`config.mk`:
```
export PLATFORM = asap7
export DESIGN_NAME = branch_cmp_pred
export DESIGN_NICKNAME = d
export VERILOG_FILES = /design/src/rtl/branch_pkg.sv /design/src/rtl/branch_pht.sv /design/src/rtl/branch_cmp_pred.sv
export SDC_FILE = /design/constraint.sdc
export NUM_CORES = 1
export LEC_CHECK = 0
export ABC_AREA = 1
export BUFFER_PORTS_ARGS = -buffer_cell BUFx2_ASAP7_75t_R
export CAP_MARGIN = 20
export CORE_ASPECT_RATIO = 0.6
export CORE_UTILIZATION = 51
export CORNER = TC
export CTS_CLUSTER_SIZE = 8
export DETAILED_ROUTE_END_ITERATION = 7
export PLACE_DENSITY = 0.88
export SYNTH_ARGS = -nofsm -noshare
export SYNTH_HDL_FRONTEND = slang
export SYNTH_HIERARCHICAL = 1
export SYNTH_MINIMUM_KEEP_SIZE = 0
export SYNTH_SLANG_ARGS = --single-unit
```
`constraint.sdc`:
```
# times in ps, capacitances in fF
create_clock -name clk -period 340 [get_ports clk]
set_input_delay 17 -clock clk [delete_from_list [all_inputs] [get_ports clk]]
set_output_delay 17 -clock clk [all_outputs]
set_load 5 [all_outputs]
```
`src/rtl/branch_pkg.sv`:
```
// Shared definitions for the branch compare/predict block:
// condition-code encodings and 2-bit predictor counter states.
package branch_pkg;

    typedef enum logic [2:0] {
        CMP_EQ     = 3'd0,
        CMP_NE     = 3'd1,
        CMP_LEZ    = 3'd2,
        CMP_GTZ    = 3'd3,
        CMP_LTZ    = 3'd4,
        CMP_GEZ    = 3'd5,
        CMP_ALWAYS = 3'd6,
        CMP_NEVER  = 3'd7
    } cmp_e;

    localparam logic [1:0] SNT = 2'd0;  // strongly not-taken
    localparam logic [1:0] WNT = 2'd1;  // weakly not-taken
    localparam logic [1:0] WT  = 2'd2;  // weakly taken
    localparam logic [1:0] ST  = 2'd3;  // strongly taken

    // Saturating 2-bit counter step toward the resolved direction.
    function automatic logic [1:0] sat_update(input logic [1:0] cnt, input logic taken);
        logic [1:0] res;
        res = cnt;
        if (taken) begin
            if (cnt != ST) res = cnt + 2'd1;
        end else begin
            if (cnt != SNT) res = cnt - 2'd1;
        end
        return res;
    endfunction

endpackage

```
`src/rtl/branch_pht.sv`:
```
// Pattern history table: PHT_DEPTH 2-bit counters, asynchronous read,
// synchronous write. Every entry resets to weakly not-taken, so the
// table is built from flops rather than block RAM.
module branch_pht
    import branch_pkg::*;
#(
    parameter int PHT_DEPTH = 16,
    localparam int IDX_W    = $clog2(PHT_DEPTH)
) (
    input  logic             clk,
    input  logic             reset_n,
    input  logic [IDX_W-1:0] rd_idx,
    output logic [1:0]       rd_data,
    input  logic             wr_en,
    input  logic [IDX_W-1:0] wr_idx,
    input  logic [1:0]       wr_data
);

    logic [1:0] entry_reg  [PHT_DEPTH];
    logic [1:0] entry_next [PHT_DEPTH];

    // Per-entry write decode: only the addressed entry takes the new value.
    generate
        for (genvar gi = 0; gi < PHT_DEPTH; gi++) begin : g_entry
            assign entry_next[gi] = (wr_en && (wr_idx == IDX_W'(gi))) ? wr_data : entry_reg[gi];
        end
    endgenerate

    // Table state: reset all entries to WNT, otherwise apply the decoded write.
    always_ff @(posedge clk) begin
        if (!reset_n) begin
            for (int i = 0; i < PHT_DEPTH; i++) begin
                entry_reg[i] <= WNT;
            end
        end else begin
            for (int i = 0; i < PHT_DEPTH; i++) begin
                entry_reg[i] <= entry_next[i];
            end
        end
    end

    // Read returns the pre-write value when read and write collide.
    assign rd_data = entry_reg[rd_idx];

endmodule

```
`src/rtl/branch_cmp_pred.sv`:
```
// Branch resolution stage: evaluates the branch condition on forwarded
// operands, predicts with a 2-bit bimodal table, registers the outcome
// and mispredict flag one cycle later, and keeps branch/miss statistics.
module branch_cmp_pred
    import branch_pkg::*;
#(
    parameter int WIDTH     = 32,
    parameter int PHT_DEPTH = 16,
    parameter int IDX_LSB   = 2,
    parameter int CNT_W     = 32
) (
    input  logic             clk,
    input  logic             reset_n,
    input  logic             en,
    input  logic             flush,
    input  logic             valid_in,
    input  logic [31:0]      pc,
    input  logic [2:0]       cond,
    input  logic [WIDTH-1:0] rd1,
    input  logic [WIDTH-1:0] rd2,
    output logic             pred_taken,
    output logic             valid_out,
    output logic             taken,
    output logic             mispredict,
    output logic [CNT_W-1:0] br_cnt,
    output logic [CNT_W-1:0] miss_cnt
);

    localparam int IDX_W = $clog2(PHT_DEPTH);

    logic [IDX_W-1:0] idx;
    logic [1:0]       pht_rd;
    logic [1:0]       pht_wr;
    logic             accepted;
    logic             outcome;
    logic             miss;
    logic             rd1_neg;
    logic             rd1_zero;
    logic             unused_pc_bits;

    logic             valid_out_reg;
    logic             taken_reg;
    logic             mispredict_reg;
    logic [CNT_W-1:0] br_cnt_reg;
    logic [CNT_W-1:0] miss_cnt_reg;

    assign idx            = pc[IDX_LSB +: IDX_W];
    assign unused_pc_bits = ^pc;

    branch_pht #(
        .PHT_DEPTH (PHT_DEPTH)
    ) u_pht (
        .clk     (clk),
        .reset_n (reset_n),
        .rd_idx  (idx),
        .rd_data (pht_rd),
        .wr_en   (accepted),
        .wr_idx  (idx),
        .wr_data (pht_wr)
    );

    assign pred_taken = pht_rd[1];
    assign accepted   = valid_in && en && !flush;
    assign pht_wr     = sat_update(pht_rd, outcome);
    assign miss       = (outcome != pred_taken);

    assign rd1_neg  = rd1[WIDTH-1];
    assign rd1_zero = (rd1 == '0);

    // Condition evaluation; sign tests treat rd1 as two's complement.
    always_comb begin
        outcome = 1'b0;
        case (cond)
            CMP_EQ:     outcome = (rd1 == rd2);
            CMP_NE:     outcome = (rd1 != rd2);
            CMP_LEZ:    outcome = rd1_neg || rd1_zero;
            CMP_GTZ:    outcome = !rd1_neg && !rd1_zero;
            CMP_LTZ:    outcome = rd1_neg;
            CMP_GEZ:    outcome = !rd1_neg;
            CMP_ALWAYS: outcome = 1'b1;
            CMP_NEVER:  outcome = 1'b0;
            default:    outcome = 1'b0;
        endcase
    end

    // Result register: reset > flush > stall; idle slots read as all-zero.
    always_ff @(posedge clk) begin
        if (!reset_n) begin
            valid_out_reg  <= 1'b0;
            taken_reg      <= 1'b0;
            mispredict_reg <= 1'b0;
        end else if (flush) begin
            valid_out_reg  <= 1'b0;
            taken_reg      <= 1'b0;
            mispredict_reg <= 1'b0;
        end else if (en) begin
            valid_out_reg  <= valid_in;
            taken_reg      <= valid_in && outcome;
            mispredict_reg <= valid_in && miss;
        end
    end

    // Statistics counters advance only on accepted branches and wrap freely.
    always_ff @(posedge clk) begin
        if (!reset_n) begin
            br_cnt_reg   <= '0;
            miss_cnt_reg <= '0;
        end else if (accepted) begin
            br_cnt_reg <= br_cnt_reg + CNT_W'(1);
            if (miss) begin
                miss_cnt_reg <= miss_cnt_reg + CNT_W'(1);
            end
        end
    end

    assign valid_out  = valid_out_reg;
    assign taken      = taken_reg;
    assign mispredict = mispredict_reg;
    assign br_cnt     = br_cnt_reg;
    assign miss_cnt   = miss_cnt_reg;

endmodule

```
==> metrics.txt, run 1 <==
Ports 172; largest net degree at the start of global routing 43; CTS clk-pin slew, worst paths 28 ps; min Tclk post-route 329.7 ps; Yosys warnings 33; min-delay src en; placed insts 1123; TritonCTS clock tree done; Placer Congestion 0.5811; worst r2r path cells 10; largest cells by area after synthesis DFFHQNx1 (28%), NOR2x1 (10%), AOI21x1 (8.7%); vias in the first global route 7373; Hold WC Path Type in -> reg; status finished clean; Post-Layout Cell Count 1143; Crit. End Element register; power per cell area 5866 nW/um^2; syn nets 994; CP Class reg -> reg; unrepaired setup endpoints after global routing false; Routed WL per cell between 1.5 and 2 um; # fillers 1008; Die X 20.44 um; Seq/Total Area, Yosys 27.75%; Main synth FF type DFFHQNx1; drt first pass iters 3; port buffer count 143; dominant cell type by area after synthesis DFFHQNx1; Rows 40; gr ovfl total 0; post-DP HPWL 1791 um; slew margin rel. roughly half; H-tree levels 3; Worst Tran Pin Value 166.2 ps; Worst R2R Setup Slack 10 ps; Hold WS 5.305 ps; DIE HEIGHT 13.06 um; CTS Buffer Depth 2; startpoint types register; wl on M2 843 um; number of nets in the layout 1162; RR Startpoint br_cnt[0]$_SDFFE_PN0P_; CTS sink cnt around 100; Post-Syn Instances 890; register bit total from synthesis ~100; Max Cap Violations 0; fin util 60.54%; die area 266.9 um^2; worst clock skew 6.052 ps; GRT Util Overall between 10% and 20%; leak pwr 106.1 nW; DRT iter0 DRCs 173; Area Growth Syn to Fin 15.40%; via/cell ratio around 7.0; fmax 3033 MHz; Critical Path RT 394 ps; final-report setup violation count 0; Post-route DRC 0; final period utilization around 97%; clk root buf BUFx4; final antenna-violating net count 0; starting density of the core a little over half; Synth Cell Area approximately 100 um^2; M4 WL post-DR roughly 330 um; peak supply drop between 2000 and 3000 uV; Slew Viols, Final 0; Async SR Flop Fraction 0%; Syn Area/Cell between 0.1 and 0.15 um^2; first-pass GRT wire length 3484 um; Worst Hold End mispredict$_SDFFE_PP0P_; CTS buffer count 9; worst-path fanout max 4; routed length on M3 around 900 um; WL final approximately 2200 um; Clk Latency, worst-skew pair 68 ps; Synth cell types 33; hold path depth 5; post-synth top area share between 20 and 30%; final hold violation count 0; # diodes 0; share of cells above drive strength 1 31.14%; Crit path arrival time ~380 ps; Vias 7951; FF-to-FF End br_cnt[10]$_SDFFE_PN0P_; area of the core 198.3 um^2
[where the power goes]
| group | switching (mW) | internal (mW) |
|---|---|---|
| registers | 0.00156 | 0.345 |
| logic | 0.0909 | 0.0618 |
| clock network | 0.113 | 0.0917 |
| total | 0.206 | 0.498 |
[cell usage after synthesis (2+ instances only)]
library cell,number
NAND2x1,98
BUFx3,5
DFFHQNx1,99
NOR3x1,9
OR3x1,12
AOI21x1,78
XOR2x2,42
NOR2x2,3
INVx1,127
BUFx12f,2
OAI21x1,59
OR4x1,4
INVx2,7
XNOR2x1,8
BUFx2,15
MAJx2,2
NAND2x2,14
AND3x1,56
NOR2x1,122
OA21x2,20
BUFx4f,2
OA211x2,3
NAND3x1,11
AND4x1,12
AO21x1,35
BUFx6f,4
AND5x1,5
AND2x2,31
[per-layer routing]
metal / share of wire, % / global-route usage, % / vias up
M2: 39 / 25.25 / 4125
M4: 15 / 4.504 / 90
M3: 43 / 17.67 / 553
M6: 0 / 0 / 0
M1: - / - / 3181
M7: 0 / 0 / -
M5: 3.4 / 2.004 / 2
[layout by cell type (no fill, tap or decap), types with 16 or more instances in the layout]
cell      synthesis  layout
BUFx2            15     149
INVx1           127     125
NOR2x1          122     121
DFFHQNx1         99      99
NAND2x1          98      96
AOI21x1          78      78
OAI21x1          59      59
AND3x1           56      56
XOR2x2           42      42
AO21x1           35      35
BUFx3             5      33
AND2x2           31      31
OA21x2           20      20
NAND2x2          14      16
[how the worst max path moves through the flow]
stage | start | end | slack (ps) | cells after the start
after floorplan | miss_cnt[1]$_SDFFE_PN0P_ | miss_cnt[20]$_SDFFE_PN0P_ | -1 | 12
after global placement | rd1[3] | u_pht/entry_reg[14][1]$_DFFE_PP_ | 5 | 15
after detailed placement | rd1[31] | u_pht/entry_reg[14][1]$_DFFE_PP_ | 0.05 | 16
after CTS | miss_cnt[0]$_SDFFE_PN0P_ | miss_cnt[29]$_SDFFE_PN0P_ | 0.4 | 12
after global routing | miss_cnt[0]$_SDFFE_PN0P_ | miss_cnt[20]$_SDFFE_PN0P_ | 0.2 | 12
final | br_cnt[0]$_SDFFE_PN0P_ | br_cnt[10]$_SDFFE_PN0P_ | 10 | 10
[per-stage QoR]
step	setup TNS [ps]	worst slack, ps	power (mW)	instance area, um^2
after floorplan	-1.695	-1.221	0.4739	104.3
after global placement	0	5.252	0.5118	117.8
after detailed placement	0	0.04782	0.5135	117.8
after CTS	0	0.4500	0.7048	119.8
after global routing	0	0.2308	0.7217	120.0
final	0	10.26	0.7041	120.0
[kinds of logic (layout without fill, tap and decap cells)]
group	after synthesis	after routing	share of synthesized area, %
buf+inv	162	335	8.495
xor+xnor	50	50	7.822
compound gates	197	197	20.91
fa+ha+maj	2	2	0.2523
simple gates	380	380	34.76
flops	99	99	27.75
[area by class of cell]
cell class	count	area (um^2)	area share (%)
Inverter	134	6.036	5.029
Sequential cell	99	28.87	24.05
Clock buffer	16	1.779	1.482
Timing Repair Buffer	185	14.41	12.00
Tap cell	80	2.333	1.943
Multi-Input combinational cell	629	66.62	55.50
[what timing repair did]
action | 4_1_cts | 5_1_grt
setup buffers | 0 | 1
hold endpoints to repair | 6 | 0
hold buffers | 3 | 0
gates resized for setup | 0 | 2
setup endpoints to repair | 0 | 7
[worst max-delay path: stages, from the launching register on]
cell and delay [ps]:
DFFHQNx1 69, NOR2x1 24, NAND2x1 19, NOR2x1 19
NAND2x1 22, OR3x1 46, OR3x1 43, INVx1 24
AO21x1 24, NAND2x1 10, NOR2x1 13
No activity file was read; power rests on OpenSTA's default activity.
==> run 2: changes to the inputs <==
HOLD_SLACK_MARGIN = 8.0   (was unset)
PLACE_DENSITY = 0.89   (was 0.88)
clock period = 290 ps   (was 340 ps; I/O delays follow)
==> metrics.txt, run 2 (synthesis results as in run 1) <==
failing checks setup timing; slew margin rel. 68.58% (+21 points); share of cells above drive strength 1 38.56% (+7.4 points); DIE HEIGHT 13.06 um (unchanged); die area 266.9 um^2 (unchanged); Post-route DRC 0 (unchanged); Power, Total 0.8657 mW (+23%); # diodes 0 (unchanged); CTS Buffer Depth 2 (unchanged); status finished, violations left; placed inst area 125.1 um^2 (+6.2%); slowest stage cell, crit path DFFHQNx1; GRT Util Overall 10.64% (+0.58 points); leak pwr 123.9 nW (+17%); drt first pass iters 4 (+1); clk root buf BUFx4; power per cell area 6694 nW/um^2 (+14%); Hold WC Path Type in -> reg; Slew Viols, Final 0 (unchanged); WL final 2309 um (+6.4%); vias in the first global route 7760 (+5.2%); CTS clk-pin slew, worst paths 30 ps (+2 ps); CTS buffer count 9 (unchanged); Ports 172 (unchanged); final period utilization 109.7% (+13 points); Max Cap Violations 0 (unchanged); CP cell instances NOR2x1 > NAND2x1 > NOR2x1 > INVx2 > NOR2x2 > NAND2x2 > NOR3x2 > NAND3x1 > NOR2x1 > XOR2x2 > NAND2x1 > AOI21x1; final antenna-violating net count 0 (unchanged); gr ovfl total 0 (unchanged); worst clock skew 4.715 ps (-1.337 ps); starting density of the core 52.46% (unchanged); commonest non-fill, non-tap cell in the layout BUFx2; area of the core 198.3 um^2 (unchanged); post-DP HPWL 1940 um (+8.3%); Critical Path RT 344 ps (-50 ps); H-tree levels 3 (unchanged); port buffer count 143 (unchanged); top cell family by delay on the critical path simple AND/OR/NAND/NOR gates; Crit path arrival time 372 ps (-12 ps); worst-path fanout max 5 (+1); Rows 40 (unchanged); Final Cell Area 129.3 um^2 (+7.7%); CP Class reg -> reg; buffer and inverter count on the worst path 1 (unchanged); unrepaired setup endpoints after global routing true; Vias 8340 (+4.9%); Area Growth Syn to Fin 24.33%; Placer Congestion 0.6144 (+5.7%); Die X 20.44 um (unchanged); most frequent CP cell NOR2x1; commonest non-fill, non-tap cells in the layout BUFx2 (150), NOR2x1 (118), INVx1 (111); startpoint types register; Final WS setup -28.15 ps (-38.41 ps); final hold violation count 0 (unchanged); first-pass GRT wire length 3664 um (+5.2%); TritonCTS clock tree done; fmax 3143 MHz (+3.6%); Crit. End Element register; Routed WL per cell 1.879 um (-1.0%); min Tclk post-route 318.1 ps (-11.59 ps); final-report setup violation count 23 (+23); Clk Latency, worst-skew pair 68 ps (about the same); largest net degree at the start of global routing 21 (-51%); number of nets in the layout 1248 (+7.4%); peak supply drop 2358 uV (-9.8%); via/cell ratio 6.786 (-2.4%); Worst Tran Pin Value 100.5 ps (-65.63 ps); Worst path max stage delay 62 ps (-7 ps); CTS sink cnt 99 (unchanged); DRT iter0 DRCs 171 (-1.2%)
## run 2: cell count changes in the layout (fill, tap and decap cells not counted), sizes merged
cell	delta
INV	+4
BUF	+82
## run 2: path summary, 6_finish.rpt
| path | from | end | slack (ps) | depth (start not counted) |
|---|---|---|---|---|
| max reg2reg | miss_cnt[1]$_SDFFE_PN0P_ | miss_cnt[29]$_SDFFE_PN0P_ | -28 | 12 |
| max | miss_cnt[1]$_SDFFE_PN0P_ | miss_cnt[29]$_SDFFE_PN0P_ | -28 | 12 |
| min reg2reg | u_pht/entry_reg[10][0]$_DFFE_PP_ | u_pht/entry_reg[10][0]$_DFFE_PP_ | 56 | 1 |
| min | en | mispredict$_SDFFE_PP0P_ | 16 | 6 |
## run 2: stage by stage
| step | util [%] | instances | worst slack [ps] | TNS, ps | hold slack, ps |
|---|---|---|---|---|---|
| 2_1_floorplan | - | 890 | -37.89 | -745.5 | 37.37 |
| 3_3_place_gp | 63.07 | 1192 | -29.43 | -1196 | 55.46 |
| 3_5_place_dp | 63.07 | 1192 | -35.06 | -1407 | 56.12 |
| 4_1_cts | 64.58 | 1219 | -27.48 | -328.4 | 13.73 |
| 5_1_grt | 65.22 | 1229 | -40.96 | -767.4 | 14.17 |
| 6_report | 65.22 | 1229 | -28.15 | -380.1 | 16.38 |
## run 2: what timing repair did
| item | CTS | global route |
|---|---|---|
| pin swaps | 12 | 17 |
| gates resized for setup | 3 | 15 |
| hold endpoints to repair | 12 | 0 |
| setup endpoints to repair | 24 | 44 |
| cloned | 0 | 2 |
| setup buffers | 4 | 9 |
| hold buffers | 7 | 0 |
## run 2: metal layers
layer  global-route usage, %  vias to the layer above  routed length [um]
M2                     26.61                     4371                 944
M4                     4.164                       88                 297
M5                     2.322                        0                  69
M7                         0                        -                   0
M3                     19.07                      527                 997
M6                         0                        0                   0
M1                         -                     3354                   -
## run 2: layout make-up
cell class | instances | area (um^2)
Inverter | 134 | 6.313
Tap cell | 80 | 2.333
Multi-Input combinational cell | 629 | 67.29
Timing Repair Buffer | 271 | 22.51
Clock buffer | 12 | 1.677
Fill cell | 1021 | 68.96
Clock inverter | 4 | 0.3353
Sequential cell | 99 | 28.87
## run 2: power breakdown
part	total (mW)	switching, mW	internal (mW)
sequential	0.406	0.00180	0.404
clock	0.261	0.144	0.118
combinational	0.198	0.113	0.0856
## run 2: worst register-to-register path, delay by kind of cell (launching register included)
kind	cells	stage delay, ps
AND/OR/NAND/NOR	9	178
flip-flops	1	62
XOR/XNOR	1	34
buffers and inverters	1	17
AO/OA/AOI/OAI	1	12
==> run 3: changes to the inputs <==
ABC_AREA = 0   (was 1)
CORE_UTILIZATION = 49   (was 51)
PLACE_DENSITY = 0.88   (was 0.89)
==> metrics.txt, run 3 <==
worst-path fanout max 3 (-2); CTS sink cnt 99 (unchanged); dominant cell type by area after synthesis DFFHQNx1; Crit path arrival time 439 ps (+67 ps); Main synth FF type DFFHQNx1; die area 230.6 um^2 (-14%); Ports 172 (unchanged); first-pass GRT wire length 3287 um (-10%); Slew Viols, Final 0 (unchanged); commonest non-fill, non-tap cells in the layout BUFx2 (155), BUFx3 (147), INVx1 (103); pre-CTS WS -90.00 ps (-54.94 ps); most instantiated library cell after synthesis INVx1; leak pwr 122.3 nW (-1.3%); register bit total from synthesis 99 (unchanged); Die X 18.95 um (-7.3%); syn nets 799 (-20%); placed insts 1029 (-14%); port buffer count 143 (unchanged); via/cell ratio 7.071 (+4.2%); Fin Setup TNS -2764 ps (-2384 ps); DIE HEIGHT 12.17 um (-6.8%); unrepaired setup endpoints after global routing true; number of nets in the layout 1106 (-11%); clk root buf BUFx4; Final Cell Area 114.0 um^2 (-12%); multi-input logic area 48.08 um^2 (-29%); power per cell area 7387 nW/um^2 (+10%); Syn Area/Cell 0.1215 um^2 (+4.0%); FF+latch area 28.87 um^2 (unchanged); vias in the first global route 7137 (-8.0%); Power, Total 0.8418 mW (-2.8%); final hold violation count 0 (unchanged); placed inst area 107.9 um^2 (-14%); final antenna-violating net count 0 (unchanged); gr ovfl total 0 (unchanged); Yosys warnings 33 (unchanged); CTS clk-pin slew, worst paths 34 ps (+4 ps); Critical Path RT 347 ps (+4 ps); Worst R2R Setup Slack -91 ps (-63 ps); drt first pass iters 4 (unchanged); largest cells by area after synthesis DFFHQNx1 (34%), NAND2x1 (6.3%), OR4x1 (6.3%); Rows 37 (-7.5%); post-DP HPWL 1604 um (-17%); largest net degree at the start of global routing 38 (+81%); Async SR Flop Fraction 0% (unchanged); H-tree levels 3 (unchanged); status finished, violations left; Area Growth Syn to Fin 34.92%; slew margin rel. 57.31% (-11 points); Final WS setup -91.44 ps (-63.29 ps); commonest non-fill, non-tap cell in the layout BUFx2; CTS Buffer Depth 2 (unchanged); post-synth top area share 34.18% (+6.4 points); DRT iter0 DRCs 180 (+5.3%); # fillers 785 (-23%); Max Cap Violations 0 (unchanged); share of cells above drive strength 1 48.66% (+10 points); Placer Congestion 0.6010 (-2.2%); final period utilization 131.5% (+22 points); peak supply drop 3168 uV (+34%); Post-Layout Cell Count 1081 (-12%); CP Class reg -> reg; starting density of the core 50.02% (-2.4 points); final-report setup violation count 78 (+240%); Seq/Total Area, Yosys 34.18% (+6.4 points); GRT Util Overall 10.77% (+0.13 points); CTS buffer count 9 (unchanged); Synth Cell Area 84.46 um^2 (-19%); Vias 7644 (-8.3%); Clk Latency, worst-skew pair 69 ps (about the same); TritonCTS clock tree done; min Tclk post-route 381.4 ps (+63.29 ps); Hold WC Path Type in -> reg; Post-Syn Instances 695 (-22%); fmax 2622 MHz (-17%); Worst Tran Pin Value 136.6 ps (+36.09 ps); Synth cell types 36 (+9.1%); # diodes 0 (unchanged); fin util 67.49% (+2.3 points); WL final 2088 um (-9.6%); Crit. End Element register; Post-route DRC 0 (unchanged); Routed WL per cell 1.932 um (+2.8%); area of the core 168.9 um^2 (-15%); Hold WS 10.48 ps (-5.895 ps); Post-synth top cells INVx1 (104), DFFHQNx1 (99), NAND2x1 (61); worst clock skew 6.852 ps (+2.137 ps); startpoint types register; failing checks setup timing
run 3: cell types whose count changed after synthesis, moves of 11 or more:
cell     previous run  this run
AOI21x1            78        18
INVx1             127       104
NAND2x1            98        61
NAND2x2            14         0
NOR2x1            122        21
OA211x2             3        31
OAI21x1            59        16
OR2x2               0        16
OR3x1              12        35
OR4x1               4        52
OR5x1               1        14
XNOR2x2             0        11
XOR2x2             42        30
run 3: cell type report:
type | instances | share of cell area (%)
clock buffers | 9 | 0.8060
clock inverters | 7 | 1.190
inverters | 107 | 4.184
multi-input cells | 458 | 42.20
flip-flops and latches | 99 | 25.33
well taps | 74 | 1.894
repair buffers | 327 | 24.40
run 3: where the power goes:
group          internal [mW]  total, mW  leakage (nW)  switching [mW]
Clock                 0.0746      0.234          2.12           0.159
Combinational          0.107      0.204          98.7          0.0962
Sequential             0.403      0.404          21.5         0.00113
run 3: layer usage:
layer | global-route usage (%) | wire, um | up-vias
M3 | 20.10 | 924 | 621
M2 | 26.70 | 803 | 3908
M1 | - | - | 2992
M6 | 0 | 0 | 0
M7 | 0 | 0 | -
M4 | 2.904 | 260 | 123
M5 | 3.070 | 99 | 0
run 3: cells by family after synthesis:
logic type,synth area share [%]
simple gates,31.00
xor+xnor,7.785
buf+inv,9.114
compound gates,17.61
flops,34.18
fa+ha+maj,0.3107
run 3: timing repair:
item / 4_1_cts / 5_1_grt
endpoints found under the setup margin: 70 / 83
pin swaps: 54 / 25
cloned: 4 / 0
hold endpoints to repair: 10 / 0
setup buffers: 17 / 7
hold buffers: 11 / 0
resized for setup: 16 / 11
run 3: worst paths after layout:
check                                   start                          endpoint  cells past startpoint
min reg2reg  u_pht/entry_reg[15][0]$_DFFE_PP_  u_pht/entry_reg[15][0]$_DFFE_PP_                      2
max reg2reg          miss_cnt[4]$_SDFFE_PN0P_         miss_cnt[28]$_SDFFE_PN0P_                      8
min                                   reset_n         miss_cnt[13]$_SDFFE_PN0P_                      3
max                  miss_cnt[4]$_SDFFE_PN0P_         miss_cnt[28]$_SDFFE_PN0P_                      8
run 3: worst max-delay path, cell delays in order, from the launching register on:
cell      delay, ps
DFFHQNx1         58
OR5x1            55
OR5x1            46
OR4x1            44
OR4x2            50
OR4x1            42
OR3x1            37
NOR3x1           16
OA21x2           22
